File: config.mk
export PLATFORM = ihp-sg13g2
export DESIGN_NAME = sliced_logic_unit
export DESIGN_NICKNAME = d
export VERILOG_FILES = /design/src/rtl/sliced_logic_unit.sv
export SDC_FILE = /design/constraint.sdc
export NUM_CORES = 1
export LEC_CHECK = 0
export ABC_CLOCK_PERIOD_IN_PS = 1800
export BUFFER_PORTS_ARGS = -buffer_cell sg13g2_buf_1
export CORE_UTILIZATION = 59
export CTS_BUF_LIST = sg13g2_buf_8
export CTS_CLUSTER_SIZE = 7
export DETAILED_ROUTE_END_ITERATION = 6
export PLACE_DENSITY_LB_ADDON = 0.1
export SYNTH_ARGS = -nofsm -noshare
export SYNTH_HDL_FRONTEND = slang
export SYNTH_SLANG_ARGS = --single-unit
export TNS_END_PERCENT = 10
File: constraint.sdc
create_clock -name clk -period 1.8 [get_ports clk]
set_input_delay 0.36 -clock clk [delete_from_list [all_inputs] [get_ports clk]]
set_output_delay 0.36 -clock clk [all_outputs]
set_load 0.1 [all_outputs]
File: src/rtl/sliced_logic_unit.sv
// Multi-cycle bitwise logic unit: applies AND/OR/XOR/NOR to two WIDTH-bit
// operands, SLICE bits per clock, LSB slice first. Operands arrive on a
// valid/ready handshake. The result is held on a valid/ready output until the
// consumer takes it.
module sliced_logic_unit #(
  parameter int WIDTH = 32,
  parameter int SLICE = 8
) (
  input  logic             clk,
  input  logic             rst,
  input  logic             in_valid,
  output logic             in_ready,
  input  logic [WIDTH-1:0] leftOperand,
  input  logic [WIDTH-1:0] rightOperand,
  input  logic [1:0]       op,
  output logic             out_valid,
  input  logic             out_ready,
  output logic [WIDTH-1:0] result,
  output logic             zero,
  output logic             allOnes
);

  localparam int NSLICE = WIDTH / SLICE;
  localparam int CNT_W  = (NSLICE > 1) ? $clog2(NSLICE) : 1;
  localparam logic [CNT_W-1:0] LAST_SLICE = CNT_W'(NSLICE - 1);

  // The slice arithmetic assumes the operand splits evenly into slices.
  if ((WIDTH % SLICE) != 0) begin : g_bad_slice
    $error("sliced_logic_unit: WIDTH must be a multiple of SLICE");
  end

  typedef enum logic [1:0] {
    IDLE = 2'd0,
    BUSY = 2'd1,
    DONE = 2'd2
  } state_t;

  typedef enum logic [1:0] {
    OP_AND = 2'b00,
    OP_OR  = 2'b01,
    OP_XOR = 2'b10,
    OP_NOR = 2'b11
  } op_t;

  state_t state, state_next;

  // Latched operand bundle. The operand registers shift right by one slice per
  // BUSY cycle, so the slice being processed is always in the low bits and no
  // wide read multiplexer is needed.
  logic [WIDTH-1:0] lhs_q, rhs_q;
  op_t              op_q;
  logic [CNT_W-1:0] cnt;

  logic [SLICE-1:0] slice_res;
  logic [WIDTH-1:0] slice_mask;
  logic [WIDTH-1:0] result_next;
  logic             last_slice;

  // Applies the selected bitwise operation to one slice.
  function automatic logic [SLICE-1:0] apply_op(input op_t f,
                                                input logic [SLICE-1:0] a,
                                                input logic [SLICE-1:0] b);
    logic [SLICE-1:0] r;
    case (f)
      OP_AND:  r = a & b;
      OP_OR:   r = a | b;
      OP_XOR:  r = a ^ b;
      default: r = ~(a | b);
    endcase
    return r;
  endfunction

  // The unit takes a new bundle only while idle, and never during reset.
  assign in_ready   = (state == IDLE) && !rst;
  assign last_slice = (cnt == LAST_SLICE);

  // State register.
  // NOTE: sequential state is updated with non-blocking assignments (<=) so
  // that every flop samples the values from before the clock edge.
  always_ff @(posedge clk) begin
    if (rst) state <= IDLE;
    else     state <= state_next;
  end

  // Next-state logic: accept -> compute NSLICE slices -> hold until consumed.
  // NOTE: state_next gets a default before the case so that no path leaves it
  // unassigned, which would otherwise infer a latch.
  always_comb begin
    state_next = state;
    case (state)
      IDLE:    if (in_valid) state_next = BUSY;
      BUSY:    if (last_slice) state_next = DONE;
      DONE:    if (out_ready) state_next = IDLE;
      default: state_next = IDLE;
    endcase
  end

  // Computes this cycle's slice and merges it into the result at slot cnt.
  always_comb begin
    slice_res   = apply_op(op_q, lhs_q[SLICE-1:0], rhs_q[SLICE-1:0]);
    slice_mask  = WIDTH'({SLICE{1'b1}}) << (int'(cnt) * SLICE);
    result_next = (result & ~slice_mask)
                | (WIDTH'(slice_res) << (int'(cnt) * SLICE));
  end

  // Datapath: operand capture, per-slice result update and the output flags.
  always_ff @(posedge clk) begin
    if (rst) begin
      lhs_q     <= '0;
      rhs_q     <= '0;
      op_q      <= OP_AND;
      cnt       <= '0;
      result    <= '0;
      zero      <= 1'b0;
      allOnes   <= 1'b0;
      out_valid <= 1'b0;
    end else begin
      case (state)
        IDLE: begin
          if (in_valid) begin
            lhs_q  <= leftOperand;
            rhs_q  <= rightOperand;
            op_q   <= op_t'(op);
            cnt    <= '0;
            result <= '0;
          end
        end
        BUSY: begin
          result <= result_next;
          lhs_q  <= lhs_q >> SLICE;
          rhs_q  <= rhs_q >> SLICE;
          if (last_slice) begin
            // The flags come from the complete result so they are ready
            // together with out_valid.
            cnt       <= '0;
            out_valid <= 1'b1;
            zero      <= (result_next == '0);
            allOnes   <= (&result_next);
          end else begin
            cnt <= cnt + CNT_W'(1);
          end
        end
        DONE: begin
          if (out_ready) begin
            out_valid <= 1'b0;
            zero      <= 1'b0;
            allOnes   <= 1'b0;
          end
        end
        default: begin
          out_valid <= 1'b0;
        end
      endcase
    end
  end

  // The unit is never ready for input while it still holds a result.
  a_ready_valid_exclusive : assert property (
    @(posedge clk) disable iff (rst) !(in_ready && out_valid));

  // A result that is not yet consumed stays valid and unchanged.
  a_hold_under_backpressure : assert property (
    @(posedge clk) disable iff (rst)
    (out_valid && !out_ready) |=> (out_valid && $stable(result)));

endmodule

==> run metrics, run 1 <==
die area=roughly 0.03 mm²; leak pwr=roughly 400 nW; PostCTS Resize Cnt=0; Hold Crit Class=flop to flop; R2R setup slack=0.15 ns; switching power=around 1.0 mW; worst-case reg-to-reg path depth=8; Crit Path Class=flop to flop; drt drc=0; fmax=between 0.6 and 0.7 GHz; core area=approximately 0.019 mm²; all-layer global routing usage=~11%; Die Ht=~170 µm; worst endpoint required time=about 1.9 ns; global-route wire length before repair=between 30 and 40 mm; deepest clock path buffer count=2; Total Power=around 5.3 mW; Routed WL per cell=around 25 µm; CTS tree=built; detailed placer's ending HPWL=19.76 mm; Synth Instances=740; drt total wl=between 20 and 25 mm; critical path endpoint=zero$_SDFFE_PP0P_; Pint=about 4.3 mW; TNS Setup=0 ns; worst slew pin tran=0.4400 ns; synthesized cell area=about 0.011 mm²; CP Max Fanout=8; final antenna-violating net count=0; port buffer count=around 110; Fin Clk Skew=approximately 0.013 ns; failing checks=fanout limit; outcome=finished with violations; busiest grt layer=Metal2; htree depth=4; Root Buffer=buf_8; Row Count=36; drt via density=between 6 and 7; syn_area_per_cell=roughly 15 µm²; Syn. warnings=1; Fin. Hold Viols=0; layout cell share with drive strength beyond 1=around 2.4%; number of global-route vias before repair=between 6k and 7k; pin count of the biggest net entering global routing=17; Worst-path clk slew=~0.040 ns; Synth cell types=34; slowest cell delay on critical path=around 0.28 ns; max-fanout violation count=1; CP max-delay cell=dfrbpq_1; crit end category=flop; DRT iter0 DRCs=351; Metal2 Track Usage GR=between 20% and 30%; initial antenna violation count=0; ant diodes=0; reg-to-reg startpoint=op_q[0]$_SDFFE_PP0P_; Max Cap Violations=0; RSZ-0062 raised after global routing=false; #FFs+latches synth=between 100 and 150; Clk pwr share=between 20% and 30%; clock latency on the worst-skew pair=roughly 0.24 ns; IO Count=between 100 and 150; Area Growth Syn to Fin=16.32%; hold buffers post-CTS=0; DR vias=roughly 6k; minimum clock period=between 1.5 and 2 ns; Pre-antenna DRT Iters=5; Initial Util=about 60%; crit start category=flop; sequential fraction of the synthesis area=roughly 45%; Setup Viol. Count Final=0; Max-slew headroom=82.45%; sequential power share=around 64%; post-CTS setup buffers=0; CTS sink cnt=about 110; Final Cycle Share=approximately 92%; RD Place Congestion=0.5865; Die X=between 150 and 200 µm; critical path's most frequent cell=o21ai_1; VDD IR-drop max=about 0.0058 V; total CTS buffers=17; origin of the worst setup path=op_q[0]$_SDFFE_PP0P_; switching share of total power=just under 20%; crit-path cells=buf_1 -> o21ai_1 -> o21ai_1 -> a21o_1 -> a22oi_1 -> or4_1 -> or4_1 -> o21ai_1; top_reg_cell synth=dfrbpq_1; total grt overflow=0; final count of pins violating max slew=0; r2r endpoint=zero$_SDFFE_PP0P_; pwr/cell area=between 400 and 500 mW/mm²; Worst EP arrival=roughly 1.8 ns; Metal3 usage=around 17%; Post-layout nets=between 1k and 1.5k; n_taps=0; Logic pwr share=12.3%; GR Util Metal4=less than 1%
[routing by layer]
metal / vias to the layer above / share of wire, % / wire [µm]
Metal5: - / 0.31 / 76
Metal4: 16 / 6.5 / 1610
Metal2: 2666 / 49 / 12130
Metal1: 3032 / - / -
Metal3: 297 / 44 / 10910
[flip-flops by register name, summed over array words and instances, names as in the netlist]
name,cells
lhs_q,32
result,32
rhs_q,32
cnt,2
op_q,2
state,2
allOnes,1
out_valid,1
zero,1
[worst max-delay path: cells and delay by family, from the launching register on]
| family | cells | cell delay (ns) |
|---|---|---|
| compound gates | 5 | 0.62 |
| flops | 1 | 0.28 |
| buf+inv | 1 | 0.21 |
| simple gates | 2 | 0.43 |
[kinds of logic after synthesis]
logic type      Yosys count  synth area share [%]
xor+xnor                  9                 1.149
buf+inv                  77                 6.414
flops                   105                 45.23
compound gates          123                 11.17
other cells               1               0.06382
simple gates            369                 27.04
mux                      56                 8.934
[synthesized netlist by cell type (5+ instances only)]
cell | count | share of area [%]
a22oi_1 | 54 | 5.2
a21oi_1 | 26 | 2.1
inv_1 | 7 | 0.34
mux2_1 | 56 | 8.9
and3_1 | 5 | 0.56
nand3_1 | 31 | 2.5
nand2b_1 | 16 | 1.3
xor2_1 | 7 | 0.89
or2_1 | 7 | 0.56
dfrbpq_1 | 105 | 45
buf_4 | 6 | 0.77
buf_2 | 20 | 1.6
o21ai_1 | 31 | 2.5
a221oi_1 | 7 | 0.89
nor2_1 | 167 | 11
nand2_1 | 31 | 2.0
and2_1 | 18 | 1.4
nand4_1 | 11 | 1.1
nor3_1 | 61 | 4.9
nor2b_1 | 7 | 0.56
buf_1 | 39 | 2.5
[stage by stage]
step	worst slack, ns	hold slack (ns)	util [%]	std cells	area, µm²
3_3_place_gp	0.2488	0.2871	68.00	959	12790
6_report	0.1476	0.2959	70.33	983	13230
3_5_place_dp	0.2049	0.2878	68.00	959	12790
2_1_floorplan	0.1878	0.2900	-	844	12140
5_1_grt	0.06535	0.2727	70.33	983	13230
4_1_cts	0.1854	0.2871	70.33	983	13230
[how the worst min path moves through the flow]
stage	cells past startpoint	startpoint	slack, ns	endpoint
after floorplan	2	lhs_q[16]$_SDFFE_PP0P_	0.29	lhs_q[16]$_SDFFE_PP0P_
after global routing	3	leftOperand[25]	0.27	lhs_q[25]$_SDFFE_PP0P_
after detailed placement	2	allOnes$_SDFFE_PP0P_	0.29	allOnes$_SDFFE_PP0P_
after global placement	2	allOnes$_SDFFE_PP0P_	0.29	allOnes$_SDFFE_PP0P_
final	2	allOnes$_SDFFE_PP0P_	0.30	allOnes$_SDFFE_PP0P_
after CTS	3	leftOperand[26]	0.29	lhs_q[26]$_SDFFE_PP0P_
[placed cells by master (no fill, tap or decap), types with 2 or more instances in the layout]
cell      Yosys  layout
buf_8         4      17
nand2b_1     16      16
nor3_1       61      60
and3_1        5       5
a22oi_1      54      54
nand3b_1      3       3
nor2_1      167     167
nand3_1      31      31
o21ai_1      31      31
xnor2_1       2       2
xor2_1        7       7
a21oi_1      26      26
nor4_1        3       3
or3_1         4       4
inv_1         7      14
or4_1         2       2
mux2_1       56      56
buf_2        20       2
a21o_1        4       4
buf_1        39     183
nand4_1      11      11
tiehi         1     105
nor2b_1       7       7
and2_1       18      18
or2_1         7       7
nand2_1      31      31
dfrbpq_1    105     105
a221oi_1      7       7
[power by group through the flow]
stage / logic [mW] / registers [mW] / clock network, mW
2_1_floorplan: 0.499 / 3.38 / 0
3_3_place_gp: 0.619 / 3.40 / 0
3_5_place_dp: 0.634 / 3.40 / 0
4_1_cts: 0.638 / 3.37 / 1.31
5_1_grt: 0.720 / 3.38 / 1.39
6_report: 0.652 / 3.37 / 1.28
[layout make-up]
cell class,instances,area [µm²]
Fill cell,926,5581
Multi-Input combinational cell,557,5501
Sequential cell,105,5144
Timing Repair Buffer,185,1346
Tie cell,105,762.0
Clock buffer,17,401.0
Clock inverter,7,38.10
Inverter,7,38.10
(Power assumes the default switching activity.)
==> inputs of run 2 (changes only) <==
--- a/config.mk
+++ b/config.mk
@@ -8,7 +8,7 @@
 export ABC_CLOCK_PERIOD_IN_PS = 1800
 export BUFFER_PORTS_ARGS = -buffer_cell sg13g2_buf_1
 export CORE_UTILIZATION = 59
-export CTS_BUF_LIST = sg13g2_buf_8
+export CTS_BUF_LIST = sg13g2_buf_4 sg13g2_buf_8
 export CTS_CLUSTER_SIZE = 7
 export DETAILED_ROUTE_END_ITERATION = 6
 export PLACE_DENSITY_LB_ADDON = 0.1
==> run 2 against run 1 <==
The flow still finishes with violations (fanout limit). Setup slack worse by 0.0016 ns. Non-clock buffer count did not move. Total power down 0.30%. Sequential cell count stayed put. Sequential share of layout area about the same. Maximum frequency about the same. Clock-buffer cell count is the same. Combinational power is essentially flat. Global-route usage barely moved. Routed wire length grew 0.17%. Via count up 0.28%. First-iteration DRC count increased by 15%. Critical endpoint unchanged. Largest cell class unchanged. Highest routed layer unchanged.
==> run metrics, run 2 (synthesis gave the netlist of run 1 again) <==
Final Cycle Share=91.89% (was 91.80%); all-layer global routing usage=11.19% (was 11.20%); Die Ht=173.9 µm (unchanged); minimum clock period=1.654 ns (was 1.652 ns); Max Cap Violations=0 (unchanged); PostCTS Resize Cnt=0 (unchanged); port buffer count=105 (unchanged); Crit path max-delay family=compound AO/OA/AOI/OAI gates (unchanged); Setup Viol. Count Final=0 (unchanged); hold buffers post-CTS=0 (unchanged); max-fanout violation count=1 (unchanged); VDD IR-drop max=0.005766 V (was 0.005760 V); layout cell share with drive strength beyond 1=2.442% (unchanged); Stages on worst setup path=8 (unchanged); Routed WL per cell=25.19 µm (was 25.15 µm); Post-layout nets=1048 (unchanged); most frequent cells in the layout=183 x buf_1, 167 x nor2_1, 105 x dfrbpq_1, 105 x tiehi, 60 x nor3_1 (unchanged); Area Growth Syn to Fin=16.24% (was 16.32%); global-route wire length before repair=39.23 mm (was 39.27 mm); post-CTS setup buffers=0 (unchanged); hold-critical path depth=3 (was 2); pin count of the biggest net entering global routing=17 (unchanged); total grt overflow=0 (unchanged); clock latency on the worst-skew pair=0.36 ns (was 0.24 ns); Pre-antenna DRT Iters=5 (unchanged); CTS sink cnt=105 (unchanged); Total Power=5.284 mW (was 5.300 mW); pwr/cell area=399.7 mW/mm² (was 400.6 mW/mm²); Initial Util=60.46% (unchanged); Hold Crit Class=primary input to flop (was flop to flop); Post-Place Cell Area=0.01279 mm² (unchanged); Max-slew headroom=82.45% (about the same); deepest clock path buffer count=2 (unchanged); htree depth=4 (unchanged); drt drc=0 (unchanged); RSZ-0062 raised after global routing=false (unchanged); Top Registers=lhs_q (32), result (32), rhs_q (32) (unchanged); drt via density=6.132 (was 6.115); failing checks=fanout limit (unchanged); core area=0.01881 mm² (unchanged); Filler cells=926 (unchanged); crit end category=flop (unchanged); CP max-delay cell=dfrbpq_1 (unchanged); Fin Clk Skew=0.01389 ns (was 0.01334 ns); Die X=173.9 µm (unchanged); IO Count=106 (unchanged); Worst-path clk slew=0.04 ns (about the same); outcome=finished with violations (unchanged); Worst EP arrival=1.88 ns (was 1.76 ns); detailed placer's ending HPWL=19.76 mm (unchanged); Root Buffer=buf_4 (was buf_8); total CTS buffers=17 (unchanged); die area=0.03022 mm² (unchanged); most common cell after layout, fill and taps aside=buf_1 (unchanged); critical path's most frequent cell=o21ai_1 (unchanged); worst-case reg-to-reg path depth=8 (unchanged); RD Place Congestion=0.5865 (unchanged); worst endpoint required time=2.02 ns (was 1.91 ns); ant diodes=0 (unchanged); n_taps=0 (unchanged); TNS Setup=0 ns (unchanged); drt total wl=24.76 mm (was 24.72 mm); design area=0.01322 mm² (was 0.01323 mm²); slowest cell delay on critical path=0.28 ns (about the same); initial antenna violation count=0 (unchanged); fin cells=983 (unchanged); DR vias=6028 (was 6011); Row Count=36 (unchanged); Fin. Hold Viols=0 (unchanged); final count of pins violating max slew=0 (unchanged); crit start category=flop (unchanged); worst slew pin tran=0.4400 ns (about the same); fmax=0.6046 GHz (was 0.6052 GHz); Crit Path Class=flop to flop (unchanged); final antenna-violating net count=0 (unchanged); DRT iter0 DRCs=404 (was 351); number of global-route vias before repair=6081 (was 6080); crit path buf inv count=1 (unchanged); CP Max Fanout=8 (unchanged); CTS tree=built (unchanged); Finished Core Util=70.28% (was 70.33%); placed cells=959 (unchanged); crit-path cells=buf_1 -> o21ai_1 -> o21ai_1 -> a21o_1 -> a22oi_1 -> or4_1 -> or4_1 -> o21ai_1 (unchanged); leak pwr=408.0 nW (was 407.6 nW)
## run 2: layout make-up
| cell class | count | area [µm²] | area share, % |
|---|---|---|---|
| multi-input cells | 557 | 5501 | 41.61 |
| flip-flops and latches | 105 | 5144 | 38.90 |
| repair buffers | 185 | 1346 | 10.18 |
| tie cells | 105 | 762.0 | 5.764 |
| clock buffers | 17 | 391.9 | 2.964 |
| clock inverters | 7 | 38.10 | 0.2882 |
| inverters | 7 | 38.10 | 0.2882 |
## run 2: per-layer routing
layer / vias up / GRT usage [%] / wire length, µm
Metal1: 3029 / - / -
Metal2: 2693 / 28.03 / 12110
Metal3: 290 / 17.34 / 10900
Metal4: 16 / 0.7167 / 1641
Metal5: - / 0 / 115
## run 2: report_power, final
group          switching (mW)  internal (mW)  total [mW]
clock                   0.580          0.685        1.27
combinational           0.391          0.261       0.652
sequential             0.0713           3.30        3.37
## run 2: final timing paths
check / start / end / slack [ns]
min reg2reg: result[24]$_SDFFE_PP0P_ / result[24]$_SDFFE_PP0P_ / 0.30
max reg2reg: op_q[0]$_SDFFE_PP0P_ / zero$_SDFFE_PP0P_ / 0.15
min: leftOperand[25] / lhs_q[25]$_SDFFE_PP0P_ / 0.19
max: op_q[0]$_SDFFE_PP0P_ / zero$_SDFFE_PP0P_ / 0.15
## run 2: worst min-delay path, stage by stage
cell and delay [ns]:
buf_1 0.05, a22oi_1 0.06, nor2_1 0.04
## run 2: per-stage QoR
step           hold WS [ns]  setup WS, ns
3_5_place_dp         0.2878        0.2049
3_3_place_gp         0.2871        0.2488
6_report             0.1864        0.1459
4_1_cts              0.1734        0.1838
5_1_grt              0.1487       0.06259
2_1_floorplan        0.2900        0.1878
==> inputs of run 3 (changes only) <==
--- a/config.mk
+++ b/config.mk
@@ -5,6 +5,7 @@
 export SDC_FILE = /design/constraint.sdc
 export NUM_CORES = 1
 export LEC_CHECK = 0
+export ABC_AREA = 1
 export ABC_CLOCK_PERIOD_IN_PS = 1800
 export BUFFER_PORTS_ARGS = -buffer_cell sg13g2_buf_1
 export CORE_UTILIZATION = 59
@@ -12,6 +13,7 @@
 export CTS_CLUSTER_SIZE = 7
 export DETAILED_ROUTE_END_ITERATION = 6
 export PLACE_DENSITY_LB_ADDON = 0.1
+export SKIP_LAST_GASP = 1
 export SYNTH_ARGS = -nofsm -noshare
 export SYNTH_HDL_FRONTEND = slang
 export SYNTH_SLANG_ARGS = --single-unit
==> run 3 against run 2 <==
The flow still finishes with violations (fanout limit). Critical path depth up 4. Critical path type unchanged. Area after synthesis up 4.4%. Critical endpoint unchanged. Total power up 2.9%. Synthesized cell count up 16%. Clock skew down 0.0096 ns. Largest power group unchanged. Sequential power about the same. Clock power about the same. Global-route usage down 0.72 points. Largest cell class unchanged. Maximum frequency up 9.4%.
==> run metrics, run 3 <==
Fin. Hold Viols=0 (unchanged); detailed placer's ending HPWL=19.54 mm (was 19.76 mm); synth top area cells=dfrbpq_1 43%, nand2_1 13%, a21oi_1 11% (was dfrbpq_1 45%, nor2_1 11%, mux2_1 8.9%); max-fanout violation count=1 (unchanged); Hold Path Sink=lhs_q[24]$_SDFFE_PP0P_ (was lhs_q[25]$_SDFFE_PP0P_); ant diodes=0 (unchanged); Max-slew headroom=82.52% (was 82.45%); TNS Setup=0 ns (unchanged); worst slew pin tran=0.4383 ns (was 0.4400 ns); Post-synth top cells=217 x nand2_1, 146 x a21oi_1, 105 x dfrbpq_1, 70 x nand3_1, 50 x o21ai_1 (was 167 x nor2_1, 105 x dfrbpq_1, 61 x nor3_1, 56 x mux2_1, 54 x a22oi_1); Synth Instances=858 (was 740); RSZ-0062 raised after global routing=false (unchanged); top-count cell post-synth=nand2_1 (was nor2_1); Max Cap Violations=0 (unchanged); total CTS buffers=17 (unchanged); Setup Viol. Count Final=0 (unchanged); die area=0.03128 mm² (was 0.03022 mm²); layout cell share with drive strength beyond 1=9.115% (was 2.442%); CP Max Fanout=8 (unchanged); crit end category=flop (unchanged); syn_area_per_cell=13.84 µm² (was 15.37 µm²); hold-critical path depth=2 (was 3); crit start category=flop (unchanged); drt via density=5.528 (was 6.132); r2r endpoint=zero$_SDFFE_PP0P_ (unchanged); Syn. warnings=1 (unchanged); clock latency on the worst-skew pair=0.23 ns (was 0.36 ns); hold_sp=lhs_q[24]$_SDFFE_PP0P_ (was leftOperand[25]); leak pwr=427.9 nW (was 408.0 nW); switching power=1.146 mW (was 1.043 mW); IO Count=106 (unchanged); core area=0.01980 mm² (was 0.01881 mm²); most frequent cells in the layout=217 x nand2_1, 179 x buf_1, 146 x a21oi_1 (was 183 x buf_1, 167 x nor2_1, 105 x dfrbpq_1, 105 x tiehi, 60 x nor3_1); sequential power share=62.2% (was 63.7%); Final Cycle Share=84.03% (was 91.89%); Synth cell types=28 (was 34); Initial Util=59.95% (was 60.46%); drt drc=0 (unchanged); sequential fraction of the synthesis area=43.32% (was 45.23%); slowest cell delay on critical path=0.23 ns (was 0.28 ns); crit-path cells=inv_1 -> nor2_2 -> buf_2 -> buf_1 -> nand3_1 -> nand2_1 -> nand2_1 -> nor2_2 -> nand2_2 -> nor2_2 -> nand2_2 -> a21oi_2 (was buf_1 -> o21ai_1 -> o21ai_1 -> a21o_1 -> a22oi_1 -> or4_1 -> or4_1 -> o21ai_1); reg-to-reg startpoint=cnt[1]$_SDFFE_PP0P_ (was op_q[0]$_SDFFE_PP0P_); RD Place Congestion=0.5129 (was 0.5865); DRT iter0 DRCs=336 (was 404); global-route wire length before repair=37.99 mm (was 39.23 mm); Post-layout nets=1184 (was 1048); htree depth=4 (unchanged); crit path buf inv count=3 (was 1); n_taps=0 (unchanged); Logic pwr share=14.3% (was 12.3%); pin count of the biggest net entering global routing=17 (unchanged); Total Power=5.440 mW (was 5.284 mW); total grt overflow=0 (unchanged); dominant cell type by area after synthesis=dfrbpq_1 (unchanged); worst endpoint required time=1.90 ns (was 2.02 ns); Worst EP arrival=1.62 ns (was 1.88 ns); CTS sink cnt=105 (unchanged); Crit Path Class=flop to flop (unchanged); VDD IR-drop max=0.009541 V (was 0.005766 V); final antenna-violating net count=0 (unchanged); #FFs+latches synth=105 (unchanged); Top Registers=lhs_q (32), result (32), rhs_q (32) (unchanged); Filler cells=1041 (was 926); final count of pins violating max slew=0 (unchanged); port buffer count=105 (unchanged); most common cell after layout, fill and taps aside=nand2_1 (was buf_1); CTS tree=built (unchanged); all-layer global routing usage=10.47% (was 11.19%); outcome=finished with violations (unchanged); minimum clock period=1.513 ns (was 1.654 ns); drt total wl=23.80 mm (was 24.76 mm); hold buffers post-CTS=0 (unchanged); switching share of total power=21.06% (was 19.73%); Hold Crit Class=flop to flop (was primary input to flop); post-CTS setup buffers=0 (unchanged); Clk pwr share=23.5% (was 23.9%); CP max-delay cell=dfrbpq_1 (unchanged); Worst-path clk slew=0.03 ns (was 0.04 ns); worst-case reg-to-reg path depth=12 (was 8); Die X=176.9 µm (was 173.9 µm); Crit path max-delay family=simple AND/OR/NAND/NOR gates (was compound AO/OA/AOI/OAI gates); pwr/cell area=394.4 mW/mm² (was 399.7 mW/mm²); Pint=4.294 mW (was 4.241 mW); initial antenna violation count=0 (unchanged); critical path's most frequent cell=nor2_2 (was o21ai_1); deepest clock path buffer count=2 (unchanged); fmax=0.6611 GHz (was 0.6046 GHz); number of global-route vias before repair=6245 (was 6081); Row Count=37 (was 36); Die Ht=176.9 µm (was 173.9 µm); DR vias=6186 (was 6028); R2R setup slack=0.29 ns (was 0.15 ns); Pre-antenna DRT Iters=5 (unchanged); top_reg_cell synth=dfrbpq_1 (unchanged); register area=0.005144 mm² (unchanged); Yosys top cell area share=43.32% (was 45.23%); synthesized cell area=0.01187 mm² (was 0.01137 mm²); Fin Clk Skew=0.004273 ns (was 0.01389 ns); Routed WL per cell=21.27 µm (was 25.19 µm); Area Growth Syn to Fin=16.17% (was 16.24%); failing checks=fanout limit (unchanged); Root Buffer=buf_8 (was buf_4); area of the multi-input gates=0.005770 mm² (was 0.005501 mm²); PostCTS Resize Cnt=0 (unchanged)
## run 3: worst max path at each step
stage,from,end,cells after the start
global placement,cnt[0]$_SDFFE_PP0P_,allOnes$_SDFFE_PP0P_,11
finish,cnt[1]$_SDFFE_PP0P_,zero$_SDFFE_PP0P_,12
CTS,cnt[0]$_SDFFE_PP0P_,allOnes$_SDFFE_PP0P_,11
global route,cnt[0]$_SDFFE_PP0P_,allOnes$_SDFFE_PP0P_,11
floorplan,rst,in_ready,3
detailed placement,in_valid,result[28]$_SDFFE_PP0P_,8
## run 3: cells by family (layout without fill, tap and decap cells)
family / after synthesis / count (layout) / share of synthesized area (%)
simple gates: 448 / 448 / 31.48
buf+inv: 87 / 244 / 8.084
other cells: 1 / 105 / 0.06113
flops: 105 / 105 / 43.32
compound gates: 217 / 217 / 17.05
## run 3: routing by layer
layer	vias up	track usage, %	routed length (µm)
Metal4	13	0	853
Metal5	-	0	109
Metal2	2688	24.95	11670
Metal3	158	17.64	11170
Metal1	3327	-	-
## run 3: power by group through the flow
stage / Clock [mW] / Combinational (mW) / Sequential, mW
floorplan: 0 / 0.581 / 3.44
global placement: 0 / 0.755 / 3.42
detailed placement: 0 / 0.765 / 3.42
CTS: 1.31 / 0.768 / 3.39
global route: 1.40 / 0.867 / 3.39
finish: 1.28 / 0.777 / 3.39
## run 3: layout make-up
cell class / instances / share of cell area (%)
Multi-Input combinational cell: 665 / 41.83
Sequential cell: 105 / 37.29
Clock inverter: 7 / 0.2762
Inverter: 30 / 1.736
Tie cell: 105 / 5.525
Timing Repair Buffer: 190 / 10.43
Clock buffer: 17 / 2.907
## run 3: per-stage QoR
stage          hold slack (ns)  setup slack, ns  instances  util, %  area (µm²)
2_1_floorplan           0.2888           0.3779        962        -       12640
3_3_place_gp            0.2953           0.3400       1095    67.43       13350
3_5_place_dp            0.3024           0.3172       1095    67.43       13350
4_1_cts                 0.3109           0.3230       1119    69.65       13790
5_1_grt                 0.3005           0.1563       1119    69.65       13790
6_report                0.3112           0.2874       1119    69.65       13790
## run 3: worst min-delay path, stage by stage (launching register included)
cell and delay (ns):
dfrbpq_1 0.18, a22oi_1 0.07, nor2_1 0.04
